## config.mk

```make
export PLATFORM = ihp-sg13g2
export DESIGN_NAME = uart_receiver
export DESIGN_NICKNAME = d
export VERILOG_FILES = /design/src/rtl/uart_receiver.sv
export SDC_FILE = /design/constraint.sdc
export NUM_CORES = 1
export LEC_CHECK = 0
export BUFFER_PORTS_ARGS = -buffer_cell sg13g2_buf_2
export CAP_MARGIN = 15
export CORE_MARGIN = 24
export CORE_UTILIZATION = 25
export DETAILED_ROUTE_END_ITERATION = 8
export SLEW_MARGIN = 15
export SYNTH_ARGS = -nofsm -noshare
export SYNTH_HDL_FRONTEND = slang
export SYNTH_SLANG_ARGS = --single-unit
```

## constraint.sdc

```tcl
create_clock -name clk -period 3.14 [get_ports clk]
set_input_delay 0.157 -clock clk [delete_from_list [all_inputs] [get_ports clk]]
set_output_delay 0.157 -clock clk [all_outputs]
set_load 0.02 [all_outputs]
```

## src/rtl/uart_receiver.sv

```systemverilog
// 8N1 UART receiver: 2-flop synchronizer, oversampled mid-bit sampling, valid/ack holding register.
// Define UART_RX_PARITY_EN for 8E1 frames with an extra o_parity_error pulse.
module uart_receiver #(
  parameter int CLK_FREQ_HZ = 50_000_000,
  parameter int BAUD        = 9_600,
  parameter int OVERSAMPLE  = 16,
  parameter int DATA_BITS   = 8
) (
  input  logic       clk,
  input  logic       reset,
  input  logic       i_rx_serial,
  output logic [7:0] o_rx_data,
  output logic       o_rx_valid,
  input  logic       i_rx_ack,
  output logic       o_framing_error,
  output logic       o_overrun,
`ifdef UART_RX_PARITY_EN
  output logic       o_parity_error,
`endif
  output logic       o_busy
);

  localparam int DIV = CLK_FREQ_HZ / (BAUD * OVERSAMPLE);
  localparam int DW  = $clog2(DIV + 1);
  localparam int TW  = $clog2(OVERSAMPLE);
  localparam int BW  = $clog2(DATA_BITS + 1);

  localparam logic [DW-1:0] DIV_LAST  = DW'(DIV - 1);
  localparam logic [TW-1:0] HALF_LAST = TW'(OVERSAMPLE / 2 - 1);
  localparam logic [TW-1:0] FULL_LAST = TW'(OVERSAMPLE - 1);
  localparam logic [BW-1:0] BIT_LAST  = BW'(DATA_BITS - 1);

  typedef enum logic [2:0] {
    S_IDLE,
    S_START,
    S_DATA,
`ifdef UART_RX_PARITY_EN
    S_PARITY,
`endif
    S_STOP,
    S_BREAK
  } state_t;

  state_t                 r_state;
  logic [1:0]             r_sync;
  logic                   r_rx_prev;
  logic [DW-1:0]          r_div;
  logic [TW-1:0]          r_tick;
  logic [BW-1:0]          r_bit;
  logic [DATA_BITS-1:0]   r_shift;
  logic                   r_deliver;
`ifdef UART_RX_PARITY_EN
  logic                   r_parity;
`endif

  logic w_rx;
  logic w_tick;
  logic w_full;

  assign w_rx   = r_sync[1];
  assign w_tick = (r_div == DIV_LAST);
  assign w_full = w_tick && (r_tick == FULL_LAST);
  assign o_busy = (r_state != S_IDLE);

  always_ff @(posedge clk or posedge reset) begin
    if (reset) begin
      r_state         <= S_IDLE;
      r_sync          <= 2'b11;
      r_rx_prev       <= 1'b1;
      r_div           <= '0;
      r_tick          <= '0;
      r_bit           <= '0;
      r_shift         <= '0;
      r_deliver       <= 1'b0;
      o_rx_data       <= '0;
      o_rx_valid      <= 1'b0;
      o_framing_error <= 1'b0;
      o_overrun       <= 1'b0;
`ifdef UART_RX_PARITY_EN
      r_parity        <= 1'b0;
      o_parity_error  <= 1'b0;
`endif
    end else begin
      r_sync          <= {r_sync[0], i_rx_serial};
      r_rx_prev       <= w_rx;
      r_div           <= w_tick ? '0 : r_div + 1'b1;
      r_deliver       <= 1'b0;
      o_framing_error <= 1'b0;
`ifdef UART_RX_PARITY_EN
      o_parity_error  <= 1'b0;
`endif
      if (w_tick && !w_full) r_tick <= r_tick + 1'b1;

      unique case (r_state)
        S_IDLE: begin
          // Restart the divider so sample points sit mid-bit.
          if (r_rx_prev && !w_rx) begin
            r_state <= S_START;
            r_div   <= '0;
            r_tick  <= '0;
          end
        end
        S_START: begin
          if (w_tick && r_tick == HALF_LAST) begin
            r_tick  <= '0;
            r_bit   <= '0;
            r_state <= w_rx ? S_IDLE : S_DATA;
          end
        end
        S_DATA: begin
          if (w_full) begin
            r_tick  <= '0;
            r_shift <= {w_rx, r_shift[DATA_BITS-1:1]};
            r_bit   <= r_bit + 1'b1;
`ifdef UART_RX_PARITY_EN
            if (r_bit == BIT_LAST) r_state <= S_PARITY;
`else
            if (r_bit == BIT_LAST) r_state <= S_STOP;
`endif
          end
        end
`ifdef UART_RX_PARITY_EN
        S_PARITY: begin
          if (w_full) begin
            r_tick   <= '0;
            r_parity <= w_rx;
            r_state  <= S_STOP;
          end
        end
`endif
        S_STOP: begin
          if (w_full) begin
            r_tick <= '0;
            if (w_rx) begin
              r_deliver <= 1'b1;
              r_state   <= S_IDLE;
            end else begin
              o_framing_error <= 1'b1;
              r_state         <= S_BREAK;
            end
          end
        end
        S_BREAK: begin
          if (w_rx) r_state <= S_IDLE;
        end
        default: r_state <= S_IDLE;
      endcase

      if (r_deliver) begin
        if (!o_rx_valid || i_rx_ack) begin
          o_rx_data  <= 8'(r_shift);
          o_rx_valid <= 1'b1;
          o_overrun  <= 1'b0;
`ifdef UART_RX_PARITY_EN
          o_parity_error <= ^{r_shift, r_parity};
`endif
        end else begin
          o_overrun <= 1'b1;
        end
      end else if (o_rx_valid && i_rx_ack) begin
        o_rx_valid <= 1'b0;
        o_overrun  <= 1'b0;
      end
    end
  end

endmodule

```

# Yosys cells after proc, flatten, opt, wreduce, memory -nomap -nowiden
# Index checks and enable logic that the tools add are counted.
# Widths: inputs -> output; s select.
dict set report word_totals {
  register_bits 43
  in_bits 4
  out_inout_bits 12
  wordCells 80
}
dict set report classes {
  n_addsub 3
  eq_ne 15
  n_mux 31
  n_reduce_logical 19
}
# operator n
set op_table {}
lappend op_table {{$mux 9} 3}
lappend op_table {{$mux 4} 6}
lappend op_table {{$mux 3} 7}
lappend op_table {{$pmux 3 s5} 1}
lappend op_table {{$ne 2x2->1 const B} 6}
lappend op_table {{$pmux 4 s3} 1}
lappend op_table {{$mux 1} 11}
lappend op_table {{$add 9x1->9 const B} 1}
lappend op_table {{$eq 9x9->1 const B} 1}
lappend op_table {{$add 4x1->4 const B} 2}
lappend op_table {{$eq 4x3->1 const B} 2}
lappend op_table {{$pmux 4 s2} 1}
lappend op_table {{$eq 3x2->1 const B} 2}
lappend op_table {{$reduce_and 2->1} 3}
lappend op_table {{$reduce_and 6->1} 1}
lappend op_table {{$logic_and 1x1->1} 5}
lappend op_table {{$eq 4x4->1 const B} 1}
lappend op_table {{$reduce_bool 2->1} 2}
lappend op_table {{$eq 3x1->1 const B} 1}
lappend op_table {{$eq 3x3->1 const B} 1}
lappend op_table {{$logic_not 1->1} 3}
lappend op_table {{$logic_not 3->1} 1}
lappend op_table {{$reduce_and 3->1} 1}
lappend op_table {{$reduce_bool 3->1} 1}
lappend op_table {{other kinds (4)} 4}

# Logic depth before layout (Yosys ltp)
# Gate-level depths: netlist (run 1).
dict set report logic_depth {
  word_depth 7
  depth_mapped 6
  depth_no_buf 5
}

# Least setup slack after synthesis (run 1)
# Ideal clock, no wire load.
dict set report synth_timing {
  path_kind {register -> register}
  startpoint {reg r_div[0]}
  endpoint {reg r_state[1]}
  setup_ps 125
  arrival_time_ps 943
  t_required_ps 3015
  path_slack_ps 2072
  stages_incl_launch_ff 7
  path_buffers 1
  period_less_slack_ps 1068
  path_cell_list {dfrbpq_1 or2_1 nor4_2 buf_8 and2_1 nand4_1 a21oi_1}
}
dict set report synth_between {
  elab_chain_len 4
  word_cells_on_any_way 7
  classes_between {4 x eq/ne; 3 x reduce/logical}
}
# item line_no
set synth_lines {}
lappend synth_lines {{start, declared} 47} ;# logic [DW-1:0] r_div;
lappend synth_lines {{start signal, assigned} 86} ;# r_div <= w_tick ? '0 : r_div + 1'b1;
lappend synth_lines {{$eq 9x9->1 *} 61} ;# assign w_tick = (r_div == DIV_LAST);
lappend synth_lines {{$logic_and 1x1->1 (on tied branches)} {104, 62}}
lappend synth_lines {{$ne 2x2->1 (no source line)} n/a}
lappend synth_lines {{$reduce_and 6->1 (no source line) *} n/a}
lappend synth_lines {{end signal, assigned} 107} ;# r_state <= w_rx ? S_IDLE : S_DATA;
lappend synth_lines {{end, declared} 44} ;# state_t r_state;
# Every way passes the cells marked *; elsewhere a longest branch is shown, timed or not.
# A chain may end at the register's enable or synchronous reset.

# Worst setup path in the final report (run 1)
dict set report layout_timing {
  startpoint {reg r_div[2]}
  endpoint {reg r_bit[1]}
}
dict set report layout_between {
  elab_chain_len 4
  word_cells_on_any_way 6
  classes_between {3 x eq/ne; 3 x reduce/logical}
}
# item line_no
set layout_lines {}
lappend layout_lines {{$eq 9x9->1 *} 61}
lappend layout_lines {{$logic_and 1x1->1 (on tied branches)} {104, 62}}
lappend layout_lines {{$ne 2x2->1 (no source line)} n/a}
lappend layout_lines {{$reduce_and 3->1 (no source line) *} n/a}
lappend layout_lines {{end signal, assigned} 114} ;# r_bit <= r_bit + 1'b1;
lappend layout_lines {{end, declared} 49} ;# logic [BW-1:0] r_bit;
# Marked as above.

==> results of run 1 <==
-- stage by stage --
stage	power (mW)	area [sq um]	utilization [%]	hold WS, ns	std cells
after floorplan	0.894	3540	-	0.184	180
after global placement	0.913	3700	27.5	0.193	201
after detailed placement	0.917	3700	27.5	0.187	201
after CTS	1.15	3850	28.7	0.0227	215
after global routing	1.19	3850	28.7	0.00648	215
final	1.14	3850	28.7	0.0349	215
-- worst paths after layout --
| path | start | end | slack (ns) | cells after the start |
|---|---|---|---|---|
| hold / removal | i_rx_serial | r_sync[0] | 0.03 | 2 |
| setup reg to reg | r_div[2] | r_bit[1] | 1.70 | 6 |
| hold reg to reg | r_sync[0] | r_sync[1] | 0.20 | 0 |
| setup / recovery | r_div[2] | r_bit[1] | 1.70 | 6 |
| max in group asynchronous | reset | o_rx_data[0] | 2.15 | 5 |
| min in group asynchronous | reset | r_tick[1] | 0.24 | 2 |
-- critical path, cell delays in order, from the launching register on --
cell and delay, ns:
dfrbpq_1 0.23, nand3b_1 0.17, nor4_2 0.27, buf_1 0.20, nand4_1 0.24, o21ai_1 0.14, o21ai_1 0.06
-- layout by cell type (no fill, tap or decap) --
cell type / count
dfrbpq_1: 43
nor2_1: 23
inv_1: 16
mux2_1: 16
buf_2: 15
o21ai_1: 11
nand2_1: 10
buf_1: 10
buf_4: 9
a21oi_1: 8
nand2b_1: 7
nand4_1: 7
nand3_1: 6
xor2_1: 5
xnor2_1: 5
or2_1: 4
and2_1: 4
nor3_1: 4
nor4_2: 2
or3_1: 2
nand3b_1: 1
and3_1: 1
nor2b_1: 1
or3_2: 1
nor4_1: 1
a21o_1: 1
and4_1: 1
or4_1: 1
-- power groups by stage --
| stage | Combinational (mW) | Clock, mW | Sequential [mW] |
|---|---|---|---|
| 2_1_floorplan | 0.0686 | 0 | 0.825 |
| 3_3_place_gp | 0.0830 | 0 | 0.830 |
| 3_5_place_dp | 0.0840 | 0 | 0.833 |
| 4_1_cts | 0.0858 | 0.240 | 0.822 |
| 5_1_grt | 0.0976 | 0.260 | 0.827 |
| 6_report | 0.0844 | 0.231 | 0.823 |
-- per-layer routing --
layer	GRT usage (%)	wire length, microns	vias to the layer above
Metal4	0	2	0
Metal3	4.32	2300	2
Metal1	-	-	720
Metal2	6.81	2820	580
Metal5	0	0	-
-- final cells by class --
cell class / instances / area share (%)
sequential: 43 / 54.7
timing repair buffer: 25 / 5.41
clock inverter: 5 / 0.706
multi-input combinational: 122 / 34.3
clock buffer: 9 / 3.39
inverter: 11 / 1.55
-- state kept, by name (all words and copies together), names as in the netlist --
register	cells
o_framing_error	1
o_overrun	1
o_rx_data	8
o_rx_valid	1
r_bit	4
r_deliver	1
r_div	9
r_rx_prev	1
r_shift	8
r_state	3
r_sync	2
r_tick	4
-- cell families after synthesis --
group,share of synthesized area [%]
multiplexers,8.20
flip-flops,59.5
AND/OR/NAND/NOR,19.8
AO/OA/AOI/OAI,5.23
XOR/XNOR,4.10
buffers and inverters,3.18
==> results.cfg, run 1 <==
[clock_tree]
clk_root_buffer_cell = buf_4
cts_resized = 0
worstSkewPairLatency_ns = 0.23
postCtsHoldBufs = 0
clock-sinks = 43
post-cts-setup-buffers = 0
cts_tree = built
clkTransAtPathRegs_ns = 0.04
cts_max_path_buffers = 2
cts-buffers-inserted = 9
htreeDepth = 3

[power_and_ir_drop]
p_comb_share_pct = 7.4
ir_worst_vdd_uv = 1920
sw_frac_of_total_pct = 16.9
powerDensity_nw_per_um2 = 295
p_sw_mw = 0.193
clkPwrFrac_pct = 20.3
seq_power_share_pct = 72.3
p_leak_nw = 615
power.internal_mw = 0.945

[flow_run]
cap_violations = 0

[critical_path]
worstSetupPathType = register to register
cp_max_fo = 7
end_kind = register
crit_required_ns = 3.25
worstPathArrival_ns = 1.55
crit_path_start_kind = register

[detailed_routing]
via_per_inst = 6.06
drc_errors = 0
vias = 1302
antenna_left = 0
routedWlPerCell_microns = 23.8
drtIter0Drc = 61
drt_wl_total_microns = 5130
dr.pass1.iters = 4

[floorplan]
die_y_microns = 167
ios = 16
rows = 30
coreArea_sq_um = 13400
tap_cells = 0
die-area_sq_um = 27900
initial_utilization_pct = 26.3
die_w_microns = 167

[timing]
slew_violations = 0
hold_viol_final = 0
finClkSkew_ns = 0.00334
rsz0062_at_grt = false
setup_tns_ns = 0
layout_setup_ws_ns = 1.70
drv_fanout = 0
setup_viol = 0
period_minus_slack_ns = 1.44
worst_pin_slew_ns = 0.356
clock.fmax_mhz = 693
final.period_utilization_pct = 46.0
relSlewSlack_pct = 85.8

[synthesis]
synth_top_area_share_pct = 59.5
yosysWarnings = 1
synthCells = 180
syn-cell-area_sq_um = 3540
ys.flop_type = dfrbpq_1
synth_common_cells = 43 x dfrbpq_1, 23 x nor2_1, 16 x mux2_1
synth_area_per_cell_sq_um = 19.7
yosysMostFrequentCell = dfrbpq_1
yosysUniqueCellTypes = 28
synth_top_cell_by_area = dfrbpq_1
synth.net_count = 184
synth.ff_latch_count = 43
ys_seq_area_share_pct = 59.5
synth.area.top_cells = dfrbpq_1 60%, mux2_1 8.2%, nor2_1 4.7%

[finish]
antenna_cells = 0
synthToLayoutAreaGrowth_pct = 8.87
drive_gt1_share_pct = 12.6
fillers = 890
nets = 216
multi_input_area_sq_um = 1320
regArea_sq_um = 2110

[grt]
antenna_found_initial = 0
grt_pass1_vias = 1442
grt_pass1_wl_microns = 8650
grt_usage_pct = 2.71
grt_overflow = 0
grt_start_max_net_pins = 9

[placed_design]
place_worst_setup_slack_ns = 1.72
dp_hpwl_microns = 3900
gp_congestion = 0.474
portBuffers = 15

[run_status]
outcome = complete, no violations

[min_path]
min_path_type = input pin to register
Note: power is estimated with default switching activity, not from simulation.
==> run 2: changes to the inputs <==
==> constraint.sdc (replaced) <==
create_clock -name clk -period 1.2 [get_ports clk]
set_input_delay 0.06 -clock clk [delete_from_list [all_inputs] [get_ports clk]]
set_output_delay 0.06 -clock clk [all_outputs]
set_load 0.02 [all_outputs]
==> run 2 against run 1 <==
  * Clock skew about the same
  * Global-route usage increased by 0.070 points
  * Via count increased by 8.6%
  * Total power increased to 2.7 times the previous value
  * Sequential power increased to 2.6 times the previous value
  * Die area unchanged
  * Setup slack got worse by 1.6 ns
  * First-iteration DRC count decreased by 23%
  * Non-clock buffer count increased by 18
  * Sequential share of layout area decreased by 2.5 points
  * Utilization increased by 1.4 points
==> results.cfg, run 2 (synthesis results as in run 1) <==
[timing]
relSlewSlack_pct = 87.1
setup_viol = 0
final.period_utilization_pct = 94.4
finClkSkew_ns = 0.00339
setup_tns_ns = 0
hold_viol_final = 0
slew_violations = 0
period_minus_slack_ns = 1.13
worst_pin_slew_ns = 0.322
drv_fanout = 0
clock.fmax_mhz = 883
rsz0062_at_grt = false

[power_and_ir_drop]
p_sw_mw = 0.521
power.internal_mw = 2.50
power.total_mw = 3.03
sw_frac_of_total_pct = 17.2
ir_worst_vdd_uv = 4590
seq_power_share_pct = 70.5
clkPwrFrac_pct = 20.2
powerDensity_nw_per_um2 = 749
p_comb_share_pct = 9.3
p_leak_nw = 604

[finish]
top_regs = r_div (9), o_rx_data (8), r_shift (8)
drive_gt1_share_pct = 15.5
final_common_cell = dfrbpq_1
largest_reg_flops = 9
fin_util_pct = 30.1
nets = 234
layout_common_cells = 42 x dfrbpq_1, 23 x nor2_1, 19 x buf_2
antenna_cells = 0
synthToLayoutAreaGrowth_pct = 14.1
fillers = 888
top_register = r_div

[critical_path]
crit_top_cell = o21ai_1
worstPathArrival_ns = 1.25
crit_path_cell_trace = nand3b_1 -> nor4_2 -> buf_1 -> nand4_1 -> buf_4 -> o21ai_1 -> o21ai_1
rr_startpoint = r_div[8]
worstSetupPathType = register to register
crit_slowest_cell = dfrbpq_1
slowest_delay_ns = 0.22
end_kind = register
cp-startpoint = r_div[8]
crit_required_ns = 1.32
cp_max_fo = 4
crit_path_start_kind = register

[clock_tree]
clk_root_buffer_cell = buf_4
cts_max_path_buffers = 2
clock-sinks = 43
cts_tree = built
cts-buffers-inserted = 9
worstSkewPairLatency_ns = 0.23
clkTransAtPathRegs_ns = 0.04
htreeDepth = 3

[floorplan]
die-area_sq_um = 27900
initial_utilization_pct = 26.3
tap_cells = 0
ios = 16
die_y_microns = 167
die_w_microns = 167
coreArea_sq_um = 13400
rows = 30

[run_status]
outcome = complete, no violations

[placed_design]
dp_hpwl_microns = 3990
gp_congestion = 0.472
portBuffers = 15

[grt]
grtUsagemetal3_pct = 4.53
gr-usage-metal4_pct = 0
grt_overflow = 0
grt_pass1_wl_microns = 8840
antenna_found_initial = 0
grt_start_max_net_pins = 9
grt_usage_pct = 2.78
use_metal2_pct = 6.85
grt_pass1_vias = 1518
grt_busiest_layer = Metal2

[detailed_routing]
dr.pass1.iters = 4
drc_errors = 0
via_per_inst = 6.07
drtIter0Drc = 47
vias = 1414
drt_wl_total_microns = 5400
antenna_left = 0
routedWlPerCell_microns = 23.2

[flow_run]
cap_violations = 0

[min_path]
min_path_type = input pin to asynchronous set/reset pin
-- run 2: repair_timing --
item | in CTS | in global routing
endpoints found under the hold margin | 2 | 0
hold buffers | 2 | 0
setup endpoints to repair | 8 | 13
resized for setup | 1 | 4
setup buffers | 1 | 2
pin swaps | 1 | 0
-- run 2: layout make-up --
cell class	instances	area, sq um	share of cell area (%)
Clock buffer	9	131	3.23
Clock inverter	5	27.2	0.674
Multi-Input combinational cell	122	1320	32.7
Sequential cell	43	2110	52.2
Inverter	11	59.9	1.48
Timing Repair Buffer	43	394	9.74
-- run 2: power groups by stage --
stage                     registers [mW]  logic [mW]  clock network, mW
after floorplan                     2.16       0.179                  0
after global placement              2.15       0.271                  0
after detailed placement            2.16       0.274                  0
after CTS                           2.13       0.282              0.633
after global routing                2.14       0.319              0.682
final                               2.13       0.280              0.611
-- run 2: routing by layer --
metal	routed length [microns]	vias up
Metal3	2440	8
Metal1	-	748
Metal5	0	-
Metal2	2880	658
Metal4	79	0
-- run 2: critical path, delay by kind of cell (launching register included) --
family | cells | cell delay (ns)
compound gates | 2 | 0.14
buf+inv | 2 | 0.24
flops | 1 | 0.22
simple gates | 3 | 0.41
-- run 2: path summary, 6_finish.rpt --
kind	endpoint	slack [ns]	depth (start not counted)
max	r_bit[1]	0.07	7
min	r_tick[1]	0.13	2
max reg2reg	r_bit[1]	0.07	7
min reg2reg	r_sync[1]	0.20	0
max in group asynchronous	o_rx_data[1]	0.69	4
min in group clk	r_sync[1]	0.20	0
-- run 2: per-stage QoR --
| step | worst slack [ns] | std cells | area, sq um | hold slack, ns |
|---|---|---|---|---|
| 2_1_floorplan | 0.132 | 180 | 3540 | 0.111 |
| 3_3_place_gp | 0.0270 | 214 | 3800 | 0.174 |
| 3_5_place_dp | -0.0281 | 214 | 3800 | 0.173 |
| 4_1_cts | 0.0156 | 231 | 4000 | 0.131 |
| 5_1_grt | 0.000607 | 233 | 4040 | 0.131 |
| 6_report | 0.0672 | 233 | 4040 | 0.132 |
